This run uses the ASAP7 PDK with modified .lib files. The gates' delay, capacitance and power values were changed, so the results differ from those of the original ASAP7. The other PDK files (.lef, .gds, wire RC) are unchanged.

<file path="config.mk">
export PLATFORM = asap7
export DESIGN_NAME = button_debouncer_flat
export DESIGN_NICKNAME = d
export VERILOG_FILES = /design/src/rtl/button_debouncer_if.sv /design/src/rtl/button_debouncer.sv /design/src/flat_wrapper.sv
export SDC_FILE = /design/constraint.sdc
export NUM_CORES = 1
export LEC_CHECK = 0
export BC_NLDM_LIB_FILES = /design/modified/asap7sc7p5t_AO_RVT_FF_nldm_211120.lib /design/modified/asap7sc7p5t_INVBUF_RVT_FF_nldm_220122.lib /design/modified/asap7sc7p5t_OA_RVT_FF_nldm_211120.lib /design/modified/asap7sc7p5t_SIMPLE_RVT_FF_nldm_211120.lib /design/modified/asap7sc7p5t_SEQ_RVT_FF_nldm_220123.lib
export BUFFER_PORTS_ARGS = -buffer_cell BUFx2_ASAP7_75t_R
export CORE_ASPECT_RATIO = 1.2
export CORE_MARGIN = 0.75
export CORE_UTILIZATION = 53
export CORNER = BC
export CTS_CLUSTER_SIZE = 16
export DETAILED_ROUTE_END_ITERATION = 16
export PLACE_DENSITY = 0.75
export SETUP_SLACK_MARGIN = 50.0
export SLEW_MARGIN = 20
export SYNTH_ARGS = -nofsm -noshare
export SYNTH_HDL_FRONTEND = slang
export SYNTH_SLANG_ARGS = --single-unit
</file>
<file path="constraint.sdc">
# times in ps, capacitances in fF
create_clock -name CLK -period 310 [get_ports CLK]
set_input_delay 93 -clock CLK [delete_from_list [all_inputs] [get_ports CLK]]
set_output_delay 93 -clock CLK [all_outputs]
set_load 1 [all_outputs]
</file>
<file path="src/rtl/button_debouncer_if.sv">
// Button debouncer signal bundle.
//   B    : raw asynchronous button pin (driven by the board / master)
//   L    : debounced level, 1 = pressed (driven by the debouncer)
//   BUSY : 1 while a candidate level change is being qualified
interface button_debouncer_if;
    logic B;
    logic L;
    logic BUSY;

    // Board side: drives the pin, observes the cleaned level
    modport master (
        output B,
        input  L,
        input  BUSY
    );

    // Debouncer side
    modport slave (
        input  B,
        output L,
        output BUSY
    );
endinterface : button_debouncer_if

</file>
<file path="src/rtl/button_debouncer.sv">
// Push-button debouncer.
//   Synchronises the raw pin through two flops, optionally inverts it so that
//   1 always means "pressed", and only moves the debounced level L after the
//   synchronised value has held a new state for STABLE_CYCLES cycles.
// Ports:
//   CLK    : clock, all logic on the rising edge
//   RST    : synchronous reset, active-high, priority over everything
//   io_btn : button_debouncer_if.slave (B in, L / BUSY out, both registered)
module button_debouncer #(
    parameter int unsigned STABLE_CYCLES = 4,
    parameter int unsigned CNT_W         = 20,
    parameter int unsigned ACTIVE_LOW    = 1
) (
    input  logic               CLK,
    input  logic               RST,
    button_debouncer_if.slave  io_btn
);

    localparam longint unsigned LP_CNT_MAX  = (64'(1) << CNT_W) - 64'(1);
    localparam logic [CNT_W-1:0] LP_CNT_LAST = CNT_W'(STABLE_CYCLES - 1);
    localparam logic             LP_INV      = (ACTIVE_LOW != 0);

    // Reject configurations where the counter could not reach its terminal value
    if ((STABLE_CYCLES < 2) || (64'(STABLE_CYCLES) > LP_CNT_MAX)) begin : g_bad_cfg
        $error("button_debouncer: STABLE_CYCLES out of range for CNT_W");
    end

    typedef enum logic [1:0] {
        ST_LOW       = 2'd0,
        ST_RISE_WAIT = 2'd1,
        ST_HIGH      = 2'd2,
        ST_FALL_WAIT = 2'd3
    } state_t;

    logic             r_s1;
    logic             r_s2;
    state_t           r_state;
    logic [CNT_W-1:0] r_cnt;
    logic             r_l;
    logic             r_busy;

    state_t           w_state_nxt;
    logic [CNT_W-1:0] w_cnt_nxt;
    logic             w_cnt_done;

    // Two-flop synchroniser; reset value is "not pressed" after inversion
    always_ff @(posedge CLK) begin
        if (RST) begin
            r_s1 <= 1'b0;
            r_s2 <= 1'b0;
        end else begin
            r_s1 <= io_btn.B ^ LP_INV;
            r_s2 <= r_s1;
        end
    end

    assign w_cnt_done = (r_cnt == LP_CNT_LAST);

    // Next-state and counter logic; any reversion in a WAIT state restarts from LOW/HIGH
    always_comb begin
        w_state_nxt = r_state;
        w_cnt_nxt   = r_cnt;
        case (r_state)
            ST_LOW: begin
                if (r_s2) begin
                    w_state_nxt = ST_RISE_WAIT;
                    w_cnt_nxt   = CNT_W'(1);
                end
            end
            ST_RISE_WAIT: begin
                if (!r_s2) begin
                    w_state_nxt = ST_LOW;
                    w_cnt_nxt   = '0;
                end else if (w_cnt_done) begin
                    w_state_nxt = ST_HIGH;
                    w_cnt_nxt   = '0;
                end else begin
                    w_cnt_nxt   = r_cnt + CNT_W'(1);
                end
            end
            ST_HIGH: begin
                if (!r_s2) begin
                    w_state_nxt = ST_FALL_WAIT;
                    w_cnt_nxt   = CNT_W'(1);
                end
            end
            ST_FALL_WAIT: begin
                if (r_s2) begin
                    w_state_nxt = ST_HIGH;
                    w_cnt_nxt   = '0;
                end else if (w_cnt_done) begin
                    w_state_nxt = ST_LOW;
                    w_cnt_nxt   = '0;
                end else begin
                    w_cnt_nxt   = r_cnt + CNT_W'(1);
                end
            end
            default: begin
                w_state_nxt = ST_LOW;
                w_cnt_nxt   = '0;
            end
        endcase
    end

    // State register; L and BUSY are registered decodes of the next state
    always_ff @(posedge CLK) begin
        if (RST) begin
            r_state <= ST_LOW;
            r_cnt   <= '0;
            r_l     <= 1'b0;
            r_busy  <= 1'b0;
        end else begin
            r_state <= w_state_nxt;
            r_cnt   <= w_cnt_nxt;
            r_l     <= (w_state_nxt == ST_HIGH) || (w_state_nxt == ST_FALL_WAIT);
            r_busy  <= (w_state_nxt == ST_RISE_WAIT) || (w_state_nxt == ST_FALL_WAIT);
        end
    end

    assign io_btn.L    = r_l;
    assign io_btn.BUSY = r_busy;

endmodule : button_debouncer

</file>
<file path="src/flat_wrapper.sv">
// flat-port wrapper written by rule: the top's interface ports become plain ports
module button_debouncer_flat 
#(
    parameter int unsigned STABLE_CYCLES = 4,
    parameter int unsigned CNT_W         = 20,
    parameter int unsigned ACTIVE_LOW    = 1
)
  (CLK, RST, io_btn_B, io_btn_L, io_btn_BUSY);
  button_debouncer_if io_btn_i ();
  input  logic CLK;
  input  logic RST;
  input wire logic [$bits(io_btn_i.B)-1:0] io_btn_B;
  output wire logic [$bits(io_btn_i.L)-1:0] io_btn_L;
  output wire logic [$bits(io_btn_i.BUSY)-1:0] io_btn_BUSY;
  assign io_btn_i.B = io_btn_B;
  assign io_btn_L = io_btn_i.L;
  assign io_btn_BUSY = io_btn_i.BUSY;
  button_debouncer #(.STABLE_CYCLES(STABLE_CYCLES), .CNT_W(CNT_W), .ACTIVE_LOW(ACTIVE_LOW)) u_core (.CLK(CLK), .RST(RST), .io_btn(io_btn_i));
endmodule
</file>
<file path="asap7_excerpts/config.mk">
# From asap7/config.mk (excerpt)
# A value set with ?= is a default, which the design's own settings replace.
export DONT_USE_CELLS          = *x1p*_ASAP7* *xp*_ASAP7*
export DONT_USE_CELLS          += SDF* ICG*
export IO_PLACER_H             ?= M4
export IO_PLACER_V             ?= M5
export PLACE_DENSITY ?= 0.60
export MIN_ROUTING_LAYER       ?= M2
export MIN_CLK_ROUTING_LAYER   ?= M4
export MAX_ROUTING_LAYER       ?= M7
</file>
<file path="asap7_excerpts/tech.lef">
# From asap7/lef/asap7_tech_1x_201209.lef (excerpt)
LAYER M1
  TYPE ROUTING ;
  DIRECTION VERTICAL ;
  PITCH 0.036 ;
  WIDTH 0.018 ;
END M1
LAYER M2
  TYPE ROUTING ;
  DIRECTION HORIZONTAL ;
  WIDTH 0.018 ;
  PITCH 0.045 0.036 ;
END M2
LAYER M3
  TYPE ROUTING ;
  DIRECTION VERTICAL ;
  PITCH 0.036 ;
  WIDTH 0.018 ;
END M3
LAYER M4
  TYPE ROUTING ;
  DIRECTION HORIZONTAL ;
  PITCH 0.048 ;
  WIDTH 0.024 ;
END M4
LAYER M5
  TYPE ROUTING ;
  DIRECTION VERTICAL ;
  PITCH 0.048 ;
  WIDTH 0.024 ;
END M5
LAYER M6
  TYPE ROUTING ;
  DIRECTION HORIZONTAL ;
  PITCH 0.064 ;
  WIDTH 0.032 ;
END M6
LAYER M7
  TYPE ROUTING ;
  DIRECTION VERTICAL ;
  PITCH 0.064 ;
  WIDTH 0.032 ;
  TYPE ROUTING ;
  DIRECTION VERTICAL ;
END M7
# From asap7/lef/asap7sc7p5t_28_R_1x_220121a.lef (excerpt)
SITE asap7sc7p5t
  CLASS CORE ;
  SIZE 0.054 BY 0.270 ;
END asap7sc7p5t
</file>
<file path="asap7_excerpts/setRC.tcl">
# From asap7/setRC.tcl (excerpt)
# kohm/um and fF/um, for estimates until the routed wires are extracted.
set_layer_rc -layer M2 -resistance 4.62311E-02 -capacitance 1.84542E-01
set_layer_rc -layer M3 -resistance 3.63251E-02 -capacitance 1.53955E-01
set_layer_rc -layer M4 -resistance 2.03083E-02 -capacitance 1.89434E-01
set_layer_rc -layer M5 -resistance 1.93005E-02 -capacitance 1.71593E-01
set_layer_rc -layer M6 -resistance 1.18619E-02 -capacitance 1.76146E-01
set_layer_rc -layer M7 -resistance 1.25311E-02 -capacitance 1.47030E-01
set_wire_rc -signal -resistance 3.23151E-02 -capacitance 1.73323E-01
set_wire_rc -clock -resistance 5.13971E-02 -capacitance 1.44549E-01
</file>
<file path="asap7_excerpts/modified/cells.lib">
/* Modified .lib (not the original ASAP7 values) */
/* An excerpt, not the whole library; the values are the modified ones that the flow read. Cells:
   for some kinds of gate, the type with the most total area after synthesis. Some cells of the
   worst setup path after synthesis are included. Some of that path's arcs have their delay table,
   with only the index points near the path's slews and loads. Further tables are examples, with
   their first few index points only. All files have the units and conditions of the first. Other
   cells, attributes and tables are omitted. */
/* /design/modified/asap7sc7p5t_AO_RVT_FF_nldm_211120.lib (modified) */
library (asap7sc7p5t_AO_RVT_FF_nldm_211120) {
  delay_model : table_lookup;
  capacitive_load_unit (1,ff);
  leakage_power_unit : "1pW";
  time_unit : "1ps";
  voltage_unit : "1V";
  nom_voltage : 0.77;
  lu_table_template (delay_template_7x7_x1) {
    variable_1 : input_net_transition;
    variable_2 : total_output_net_capacitance;
  }
  power_lut_template (power_template_7x7_x1) {
    variable_1 : input_transition_time;
    variable_2 : total_output_net_capacitance;
  }
  cell (AO21x1_ASAP7_75t_R) {
    area : 0.08748;
    leakage_power () {
      value : 73.8136;
    }
    pin (Y) {
      direction : output;
      function : "(A1 * A2) + (B)";
      timing () {
        related_pin : "A1";
        timing_sense : positive_unate;
        timing_type : combinational;
        cell_rise (delay_template_7x7_x1) {
          index_1 ("5, 10");
          index_2 ("0.72, 1.44");
          values ( \
            "21.0424, 24.9243", \
            "22.5407, 26.4289" \
          );
        }
      }
      internal_power () {
        related_pin : "B";
        when : "(!A1 * !A2)";
        rise_power (power_template_7x7_x1) {
          index_1 ("5, 10, 20");
          index_2 ("0.72, 1.44");
          values ( \
            "0.1283, 0.134336", \
            "0.122139, 0.127106", \
            "0.118532, 0.123035" \
          );
        }
      }
    }
    pin (A1) {
      direction : input;
      capacitance : 0.632408;
      rise_capacitance : 0.632408;
      fall_capacitance : 0.623829;
    }
    pin (A2) {
      direction : input;
      capacitance : 0.646856;
      rise_capacitance : 0.646856;
      fall_capacitance : 0.646681;
    }
    pin (B) {
      direction : input;
      capacitance : 0.647152;
      rise_capacitance : 0.639354;
      fall_capacitance : 0.647152;
    }
  }
}
/* /design/modified/asap7sc7p5t_INVBUF_RVT_FF_nldm_220122.lib (modified) */
library (asap7sc7p5t_INVBUF_RVT_FF_nldm_211120) {
  lu_table_template (delay_template_7x7_x1) {
    variable_1 : input_net_transition;
    variable_2 : total_output_net_capacitance;
  }
  power_lut_template (power_template_7x7_x1) {
    variable_1 : input_transition_time;
    variable_2 : total_output_net_capacitance;
  }
  cell (BUFx2_ASAP7_75t_R) {
    area : 0.0729;
    leakage_power () {
      value : 39.1404;
    }
    pin (Y) {
      direction : output;
      function : "A";
    }
    pin (A) {
      direction : input;
      capacitance : 0.571272;
      rise_capacitance : 0.571272;
      fall_capacitance : 0.570939;
    }
  }
  cell (BUFx6f_ASAP7_75t_R) {
    area : 0.1458;
    pin (Y) {
      direction : output;
      function : "A";
      timing () {
        related_pin : "A";
        timing_sense : positive_unate;
        timing_type : combinational;
        cell_fall (delay_template_7x7_x1) {
          index_1 ("10, 20");
          index_2 ("5.76, 11.52");
          values ( \
            "16.932, 20.0518", \
            "20.4357, 23.4983" \
          );
        }
      }
    }
    pin (A) {
      direction : input;
      capacitance : 1.31983;
      rise_capacitance : 1.31983;
      fall_capacitance : 1.31632;
    }
  }
  cell (INVx1_ASAP7_75t_R) {
    area : 0.04374;
    leakage_power () {
      value : 24.7883;
    }
    pin (Y) {
      direction : output;
      function : "!A";
      timing () {
        related_pin : "A";
        timing_sense : negative_unate;
        timing_type : combinational;
        cell_rise (delay_template_7x7_x1) {
          index_1 ("5, 10");
          index_2 ("0.72, 1.44, 2.88");
          values ( \
            "6.28063, 8.66876, 13.3451", \
            "8.06795, 10.7023, 15.3576" \
          );
        }
      }
      internal_power () {
        related_pin : "A";
        rise_power (power_template_7x7_x1) {
          index_1 ("5, 10");
          index_2 ("0.72, 1.44");
          values ( \
            "0.198265, 0.204194", \
            "0.190895, 0.194464" \
          );
        }
      }
    }
    pin (A) {
      direction : input;
      capacitance : 0.567484;
      rise_capacitance : 0.567453;
      fall_capacitance : 0.567484;
    }
  }
}
/* /design/modified/asap7sc7p5t_OA_RVT_FF_nldm_211120.lib (modified) */
library (asap7sc7p5t_OA_RVT_FF_nldm_211120) {
  lu_table_template (delay_template_7x7_x1) {
    variable_1 : input_net_transition;
    variable_2 : total_output_net_capacitance;
  }
  cell (OA22x2_ASAP7_75t_R) {
    area : 0.1458;
    leakage_power () {
      value : 60.4255;
    }
    pin (Y) {
      direction : output;
      function : "(A1 * B1) + (A1 * B2) + (A2 * B1) + (A2 * B2)";
      timing () {
        related_pin : "A1";
        timing_sense : positive_unate;
        timing_type : combinational;
        cell_rise (delay_template_7x7_x1) {
          index_1 ("5, 10");
          index_2 ("1.44, 2.88");
          values ( \
            "26.3276, 30.3005", \
            "28.4208, 32.4379" \
          );
        }
      }
    }
    pin (A1) {
      direction : input;
      capacitance : 0.635247;
      rise_capacitance : 0.627296;
      fall_capacitance : 0.635247;
    }
    pin (A2) {
      direction : input;
      capacitance : 0.675575;
      rise_capacitance : 0.67526;
      fall_capacitance : 0.675575;
    }
    pin (B1) {
      direction : input;
      capacitance : 0.585731;
      rise_capacitance : 0.585731;
      fall_capacitance : 0.585372;
    }
    pin (B2) {
      direction : input;
      capacitance : 0.642934;
      rise_capacitance : 0.642934;
      fall_capacitance : 0.636086;
    }
  }
}
/* /design/modified/asap7sc7p5t_SIMPLE_RVT_FF_nldm_211120.lib (modified) */
library (asap7sc7p5t_SIMPLE_RVT_FF_nldm_250407) {
  lu_table_template (delay_template_7x7) {
    variable_1 : input_net_transition;
    variable_2 : total_output_net_capacitance;
  }
  cell (AND2x4_ASAP7_75t_R) {
    area : 0.1458;
    pin (Y) {
      direction : output;
      function : "(A * B)";
      timing () {
        related_pin : "B";
        timing_sense : positive_unate;
        timing_type : combinational;
        cell_rise (delay_template_7x7) {
          index_1 ("5, 10");
          index_2 ("2.88, 5.76");
          values ( \
            "13.3467, 15.7179", \
            "14.731, 17.0985" \
          );
        }
      }
    }
    pin (A) {
      direction : input;
      capacitance : 0.868783;
      rise_capacitance : 0.868783;
      fall_capacitance : 0.851374;
    }
    pin (B) {
      direction : input;
      capacitance : 0.837221;
      rise_capacitance : 0.835735;
      fall_capacitance : 0.837221;
    }
  }
  cell (AND4x1_ASAP7_75t_R) {
    area : 0.10206;
    cell_leakage_power : 27.9905;
    leakage_power () {
      value : 27.9905;
    }
    pin (Y) {
      direction : output;
      function : "(A * B * C * D)";
    }
    pin (A) {
      direction : input;
      capacitance : 0.506344;
      rise_capacitance : 0.505419;
      fall_capacitance : 0.506344;
    }
    pin (B) {
      direction : input;
      capacitance : 0.472671;
      rise_capacitance : 0.472671;
      fall_capacitance : 0.464553;
    }
    pin (C) {
      direction : input;
      capacitance : 0.471325;
      rise_capacitance : 0.471325;
      fall_capacitance : 0.462487;
    }
    pin (D) {
      direction : input;
      capacitance : 0.485143;
      rise_capacitance : 0.485143;
      fall_capacitance : 0.475743;
    }
  }
  cell (NAND2x1_ASAP7_75t_R) {
    area : 0.08748;
    cell_leakage_power : 65.7205;
    leakage_power () {
      value : 65.7205;
    }
    pin (Y) {
      direction : output;
      function : "(!A) + (!B)";
      timing () {
        related_pin : "A";
        timing_sense : negative_unate;
        timing_type : combinational;
        cell_rise (delay_template_7x7) {
          index_1 ("5, 10");
          index_2 ("0.72, 1.44, 2.88");
          values ( \
            "10.3916, 13.0746, 18.2901", \
            "12.5879, 15.287, 20.5379" \
          );
        }
      }
    }
    pin (A) {
      direction : input;
      capacitance : 0.841604;
      rise_capacitance : 0.841604;
      fall_capacitance : 0.815342;
    }
    pin (B) {
      direction : input;
      capacitance : 0.842829;
      rise_capacitance : 0.841573;
      fall_capacitance : 0.842829;
    }
  }
  cell (NOR2x1_ASAP7_75t_R) {
    area : 0.08748;
    cell_leakage_power : 27.9825;
    leakage_power () {
      value : 27.9825;
    }
    pin (Y) {
      direction : output;
      function : "(!A * !B)";
      timing () {
        related_pin : "A";
        timing_sense : negative_unate;
        timing_type : combinational;
        cell_rise (delay_template_7x7) {
          index_1 ("5, 10");
          index_2 ("0.72, 1.44, 2.88");
          values ( \
            "11.8068, 15.094, 21.5234", \
            "13.9276, 17.3197, 23.7812" \
          );
        }
      }
    }
    pin (A) {
      direction : input;
      capacitance : 1.06765;
      rise_capacitance : 1.0317;
      fall_capacitance : 1.06765;
    }
    pin (B) {
      direction : input;
      capacitance : 1.08211;
      rise_capacitance : 1.08211;
      fall_capacitance : 1.08019;
    }
  }
  cell (OR2x2_ASAP7_75t_R) {
    area : 0.08748;
    cell_leakage_power : 51.2635;
    leakage_power () {
      value : 51.2635;
    }
    pin (Y) {
      direction : output;
      function : "(A) + (B)";
      timing () {
        related_pin : "B";
        timing_sense : positive_unate;
        timing_type : combinational;
        cell_fall (delay_template_7x7) {
          index_1 ("20, 40");
          index_2 ("1.44, 2.88");
          values ( \
            "37.5483, 41.9609", \
            "45.894, 50.4675" \
          );
        }
      }
    }
    pin (A) {
      direction : input;
      capacitance : 0.551154;
      rise_capacitance : 0.539051;
      fall_capacitance : 0.551154;
    }
    pin (B) {
      direction : input;
      capacitance : 0.54916;
      rise_capacitance : 0.54916;
      fall_capacitance : 0.548612;
    }
  }
  cell (OR5x1_ASAP7_75t_R) {
    area : 0.11664;
    pin (Y) {
      direction : output;
      function : "(A) + (B) + (C) + (D) + (E)";
      timing () {
        related_pin : "C";
        timing_sense : positive_unate;
        timing_type : combinational;
        cell_fall (delay_template_7x7) {
          index_1 ("5, 10");
          index_2 ("1.44, 2.88");
          values ( \
            "59.5749, 68.9054", \
            "61.2824, 70.607" \
          );
        }
      }
    }
    pin (A) {
      direction : input;
      capacitance : 0.544646;
      rise_capacitance : 0.544646;
      fall_capacitance : 0.542819;
    }
    pin (B) {
      direction : input;
      capacitance : 0.501579;
      rise_capacitance : 0.490641;
      fall_capacitance : 0.501579;
    }
    pin (C) {
      direction : input;
      capacitance : 0.499655;
      rise_capacitance : 0.488186;
      fall_capacitance : 0.499655;
    }
    pin (D) {
      direction : input;
      capacitance : 0.500045;
      rise_capacitance : 0.487685;
      fall_capacitance : 0.500045;
    }
    pin (E) {
      direction : input;
      capacitance : 0.539183;
      rise_capacitance : 0.526036;
      fall_capacitance : 0.539183;
    }
  }
  cell (XOR2x2_ASAP7_75t_R) {
    area : 0.16038;
    cell_leakage_power : 130.908;
    leakage_power () {
      value : 130.908;
    }
    pin (Y) {
      direction : output;
      function : "(A * !B) + (!A * B)";
      timing () {
        related_pin : "B";
        timing_sense : non_unate;
        timing_type : combinational;
        cell_rise (delay_template_7x7) {
          index_1 ("20, 40");
          index_2 ("1.44, 2.88");
          values ( \
            "30.337, 33.144", \
            "35.0758, 37.8703" \
          );
        }
      }
    }
    pin (A) {
      direction : input;
      capacitance : 0.936076;
      rise_capacitance : 0.863596;
      fall_capacitance : 0.936076;
    }
    pin (B) {
      direction : input;
      capacitance : 1.01684;
      rise_capacitance : 1.01684;
      fall_capacitance : 1.01069;
    }
  }
}
/* /design/modified/asap7sc7p5t_SEQ_RVT_FF_nldm_220123.lib (modified) */
library (asap7sc7p5t_SEQ_RVT_FF_nldm_220123) {
  lu_table_template (delay_template_7x7) {
    variable_1 : input_net_transition;
    variable_2 : total_output_net_capacitance;
  }
  power_lut_template (passive_power_template_7x1) {
    variable_1 : input_transition_time;
  }
  cell (DFFHQNx1_ASAP7_75t_R) {
    area : 0.2916;
    leakage_power () {
      value : 111.517;
    }
    pin (QN) {
      direction : output;
      function : "IQN";
      timing () {
        related_pin : "CLK";
        timing_sense : non_unate;
        timing_type : rising_edge;
        cell_fall (delay_template_7x7) {
          index_1 ("5, 10, 20");
          index_2 ("1.44, 2.88, 5.76, 11.52");
          values ( \
            "51.8941, 60.27, 73.117, 94.5445", \
            "54.1098, 62.4877, 75.3333, 96.7395", \
            "58.048, 66.4171, 79.2669, 100.717" \
          );
        }
      }
    }
    pin (CLK) {
      direction : input;
      capacitance : 0.475029;
      rise_capacitance : 0.470879;
      fall_capacitance : 0.475029;
      internal_power () {
        when : "(!D * !QN)";
        fall_power (passive_power_template_7x1) {
          index_1 ("5, 10, 20");
          values ( \
            "0.810231, 0.803691, 0.79787" \
          );
        }
      }
    }
    pin (D) {
      direction : input;
      capacitance : 0.565429;
      rise_capacitance : 0.565429;
      fall_capacitance : 0.563523;
    }
    ff (IQN,IQNN) {
      clocked_on : "CLK";
      next_state : "!D";
    }
  }
}
</file>
Results with the modified .lib:
Word-level counts from Yosys, hierarchy flattened:

Cells that the tools add are included.

* register bits after elaboration: 26
* bits of input ports: 3
* output and inout port bits: 2
* word-level logic and storage cells: 34

* $add $sub $neg: 1
* equality and inequality tests: 9
* multiplexer cells: 13
* bitwise logic cells: 1
* reductions and logical operators: 4

Operators by type and width (number)
* 20-bit 2-to-1 mux: 5
* 20-bit case mux with 4 select lines: 1
* 20-bit by 1-bit adder with 20-bit output (second input constant): 1
* 20-bit by 2-bit == test with 1-bit output (second input constant): 1
* 2-bit 2-to-1 mux: 6
* 2-bit == test (second input constant): 4
* 2-bit case mux with 4 select lines: 1
* 2-bit by 1-bit == test with 1-bit output (second input constant): 2
* 2-bit logical NOT: 1
* 1-bit logical OR: 2
* 2-bit by 1-bit != test with 1-bit output (second input constant): 1
* 2-bit != test (second input constant): 1
* 2-bit AND reduction: 1
* 1-bit NOT: 1

Logic depth before layout (Yosys ltp):

* depth after elaboration: 6
* gate-level depth with buffers: 7
* gate-level depth less buffers: 5

Worst setup path after synthesis:

Ideal clock, no wire load.

* path type: register -> register
* from: register u_core.r_cnt[5]
* to: register u_core.r_cnt[19]
* library setup time: 21.6 ps
* arrival time: 301.2 ps
* required time: 288.4 ps
* slack: -12.9 ps
* cell stages (with the launch flop): 7
* path buffers: 1
* period minus slack after synthesis: 322.9 ps
* path through: DFFHQNx1 > OR4x2 > OR2x2 > BUFx6f > OR5x1 > XOR2x2 > AND2x4

* word-level cells in the longest chain between the ends: 4
* elaborated cells between the ends (all ways): 6
* classes of those cells: add/sub (1); eq/ne (1); mux (4)

RTL lines
* from (decl): RTL line button_debouncer.sv:38 `logic [CNT_W-1:0] r_cnt;`
* from (signal assigned): RTL line button_debouncer.sv:114 `r_cnt <= w_cnt_nxt;`
* 20-bit by 1-bit adder with 20-bit output or 20-bit by 2-bit == test with 1-bit output (tied branches): RTL line button_debouncer.sv:78, button_debouncer.sv:95, button_debouncer.sv:57
* 20-bit 2-to-1 mux (*): RTL line button_debouncer.sv:74, button_debouncer.sv:91
* 20-bit 2-to-1 mux, on equally long branches: RTL line button_debouncer.sv:88, button_debouncer.sv:71
* 20-bit case mux with 4 select lines (*): RTL line button_debouncer.sv:63 `case (r_state)`

Mark *: on every way between the ends. The rest lies on a longest branch, timed or not.
A chain may end at the register's enable or synchronous reset.

Worst setup path in the final report:

* from: register u_core.r_cnt[11]
* to: register u_core.r_cnt[15]

The elaborated chain is that of the path after synthesis.

The excerpt's cells in the synthesized netlist:

Cells by type
* DFFHQNx1: number 24, total area 6.998 um^2
* AO21x1: number 16, total area 1.400 um^2
* INVx1: number 20, total area 0.875 um^2
* AND4x1: number 8, total area 0.816 um^2
* NAND2x1: number 9, total area 0.787 um^2
* NOR2x1: number 6, total area 0.525 um^2
* OR2x2: number 6, total area 0.525 um^2
* XOR2x2: number 3, total area 0.481 um^2
* OR5x1: number 3, total area 0.350 um^2
* BUFx2: number 4, total area 0.292 um^2
* OA22x2: number 2, total area 0.292 um^2
* AND2x4: number 1, total area 0.146 um^2
* BUFx6f: number 1, total area 0.146 um^2
* other types (21): number 50, total area 5.759 um^2
* total: number 153, total area 19.391 um^2

Cell delays on the worst setup path before layout:

Ideal clock, no wire load.

* path type: register -> register
* clock arrival at the launching flip-flop: 0.0 ps

Arcs
* DFFHQNx1: pins CLK to QN, transitions rise to fall, slew at the input 0.0 ps, fanout 6, load capacitance 3.94 fF, cell delay 62.8 ps
* OR4x2: pins C to Y, transitions fall to fall, slew at the input 43.1 ps, fanout 4, load capacitance 2.84 fF, cell delay 73.8 ps
* OR2x2: pins B to Y, transitions fall to fall, slew at the input 29.3 ps, fanout 1, load capacitance 1.32 fF, cell delay 41.0 ps
* BUFx6f: pins A to Y, transitions fall to fall, slew at the input 15.0 ps, fanout 9, load capacitance 5.94 fF, cell delay 18.8 ps
* OR5x1: pins C to Y, transitions fall to fall, slew at the input 9.8 ps, fanout 2, load capacitance 1.47 fF, cell delay 61.4 ps
* XOR2x2: pins B to Y, transitions fall to rise, slew at the input 28.4 ps, fanout 1, load capacitance 0.84 fF, cell delay 31.2 ps
* AND2x4: pins B to Y, transitions rise to rise, slew at the input 8.0 ps, fanout 1, load capacitance 0.57 fF, cell delay 12.3 ps

* arrival time: 301.2 ps
* required time: 288.4 ps
* slack: -12.9 ps

Results with the modified .lib:
==> metrics <==
Final Critical Period 294 ps; Setup CP Type register to register; Avg Inst Size Synth 0.127 sq um; synth warn 1; layout cell share with drive strength beyond 1 roughly two fifths; post-synthesis simple-gate area fraction between 30 and 40%; clk sinks 24; Vias ~1500; Fin Hold WS around 57 ps; final clock skew 3.69 ps; fin area around 24 sq um; All-Layer GR Usage 7.86%; Main synth FF type DFFHQNx1; Iteration-0 DRC Markers 20; post-synthesis register bit count 24; most frequent cell after synthesis DFFHQNx1; Post-CTS Hold Buffers 0; asr flop ratio synth 0%; Root Driver BUFx2; Max Root-Sink Buffers 2; pin count of the biggest net entering global routing 19; worst-path fanout max 6; Reg2Reg Setup Slack around 16 ps; post-synth cell types 34; # setup viols final 0; Worst R2R Path Depth 6; hpwl dp ~260 microns; Commonest cells post-synth DFFHQNx1, INVx1, AO21x1; initial core utilization between 50% and 60%; Startpoint Class register; Final WS setup around 16 ps; synthesized instance count ~150; Clk Latency, worst-skew pair 41 ps; CP arrival approximately 320 ps; Die ar. about 57 sq um; dpl cell area about 22 sq um; Rows 24; die height just over 8 microns; top-area cell type share of the netlist area around 36%; Compound-Gate Fraction of Synth Area a little over a fifth; sequential fraction of the synthesis area 36.1%; vias in the first global route roughly 1400; via/cell ratio approximately 6.2; CTS H-Tree Depth 1; nets@finish ~190; Max-Cap Viols 0; leakage power ~11 nW; CP endpoint kind register; largest family of logic cells by synthesized area simple AND/OR/NAND/NOR gates; outcome completed; P&R area growth vs syn 25.1%; hold crit path type register to register; CTS tree built; Critical Path RT 337 ps; Die Span X 7.02 microns; maximum vdd drop 4270 uV; GP Congestion between 0.5 and 0.6; P per Cell Area about 8600 nW/um^2; DRC Markers 0; synthesized area roughly 19 sq um; total CTS buffers 3; ANT cells 0; Synth area leader DFFHQNx1; Fmax between 3000 and 4000 MHz; clock transition at the registers of the reported paths between 30 and 40 ps; total grt overflow 0; pre-CTS WS roughly 5.1 ps; port buffer count 4; Adder-Cell Fraction of Synth Area 0%; final critical-path share of the clock period roughly 95%; Final Max Tran Viols 0; post-synth net total approximately 160; RSZ-0062 raised after global routing yes; Min-Delay Path Depth 1; Fin Setup TNS 0 ps; core footprint 35.7 sq um; DR WL/cell approximately 1.6 microns; final hold vios 0; DR pass1 iterations 2; Routed Antenna Nets 0; XOR/XNOR Fraction of Synth Area roughly 4.1%; Slew @ Worst Pin between 50 and 60 ps; top cells by area, synth DFFHQNx1, AO21x1, INVx1; first-pass GRT wire length 581 microns; normalized max-slew margin between 80 and 90%; Post-Route WL 366 microns; io pins 5
flip-flops by register name, summed over array words and instances, names as in the netlist:
signal and flops:
u_core.r_s2 1, u_core.r_state 2, u_core.r_cnt 20, u_core.r_s1 1
per-layer routing:
| metal | wire length [microns] | vias to the layer above | part of all wire (%) | global-route usage [%] |
|---|---|---|---|---|
| M1 | - | 603 | - | - |
| M2 | 134 | 769 | 37 | 16.2 |
| M3 | 193 | 67 | 53 | 17.4 |
| M4 | 25 | 14 | 6.8 | 1.32 |
| M5 | 13 | 0 | 3.6 | 2.68 |
| M6 | 0 | 0 | 0 | 0 |
| M7 | 0 | - | 0 | 0 |
repair_timing:
action | in CTS | in global routing
pin swaps | 12 | 12
setup buffers | 6 | 8
endpoints found under the setup margin | 15 | 17
resized for setup | 5 | 5
final timing paths:
| check | from | end |
|---|---|---|
| max | u_core.r_cnt[11] | u_core.r_cnt[15] |
| min | u_core.r_s1 | u_core.r_s2 |
| max reg2reg | u_core.r_cnt[11] | u_core.r_cnt[15] |
| min reg2reg | u_core.r_s1 | u_core.r_s2 |
critical path, cell delays in order, from the launching register on:
cell,delay [ps]
DFFHQNx1,64
OR4x1,58
OR3x2,51
BUFx3,22
OR2x2,34
OA22x2,33
AOI21x1,17
cells in the final DEF, fill, tap and decap left out:
| cell | n |
|---|---|
| OA22x2 | 2 |
| OR4x2 | 1 |
| NOR2x1 | 4 |
| NAND2x1 | 9 |
| AND5x1 | 1 |
| AND4x1 | 8 |
| AO32x1 | 2 |
| DFFHQNx1 | 23 |
| OA211x2 | 2 |
| INVx1 | 20 |
| NOR2x2 | 2 |
| AO21x2 | 2 |
| XOR2x2 | 3 |
| BUFx8 | 1 |
| AND2x4 | 1 |
| OR2x2 | 5 |
| OA21x2 | 2 |
| DFFHQNx2 | 1 |
| AND3x1 | 5 |
| OR5x1 | 3 |
| NOR3x1 | 2 |
| AO31x2 | 2 |
| AOI21x1 | 2 |
| BUFx3 | 27 |
| OA31x2 | 1 |
| AOI211x1 | 1 |
| AND2x2 | 9 |
| OR3x2 | 2 |
| XNOR2x2 | 2 |
| AOI221x1 | 1 |
| OR3x1 | 6 |
| BUFx2 | 7 |
| OAI22x1 | 1 |
| OR4x1 | 4 |
| BUFx6f | 5 |
| AO21x1 | 16 |
| OAI21x1 | 1 |
| OR2x6 | 1 |
area by class of cell:
cell class	instances	area (sq um)
Multi-Input combinational cell	103	11.2
Clock buffer	4	0.394
Timing Repair Buffer	36	3.38
Fill cell	188	11.4
Tap cell	48	1.40
Sequential cell	24	7.01
Inverter	20	0.875
report_power, final:
| group | internal, mW | switching, mW | leakage [nW] |
|---|---|---|---|
| combinational | 0.00685 | 0.00701 | 8.07 |
| sequential | 0.130 | 0.000742 | 2.96 |
| clock | 0.0297 | 0.0340 | 0.127 |
| total | 0.166 | 0.0418 | 11.2 |
per-stage QoR:
step	total power [mW]	std cells	utilization [%]
after floorplan	0.147	153	-
after global placement	0.148	217	62.0
after detailed placement	0.148	217	62.0
after CTS	0.207	227	65.3
after global routing	0.212	235	68.0
final	0.208	235	68.0
logic make-up (layout without fill, tap and decap cells):
kind of cell	after synthesis	after routing
and+or+nand+nor	63	63
AOI/OAI and AO/OA	35	35
buffers and inverters	26	60
DFF	24	24
xor gates and xnor gates	5	5
Note: power is estimated with default switching activity, not from simulation.
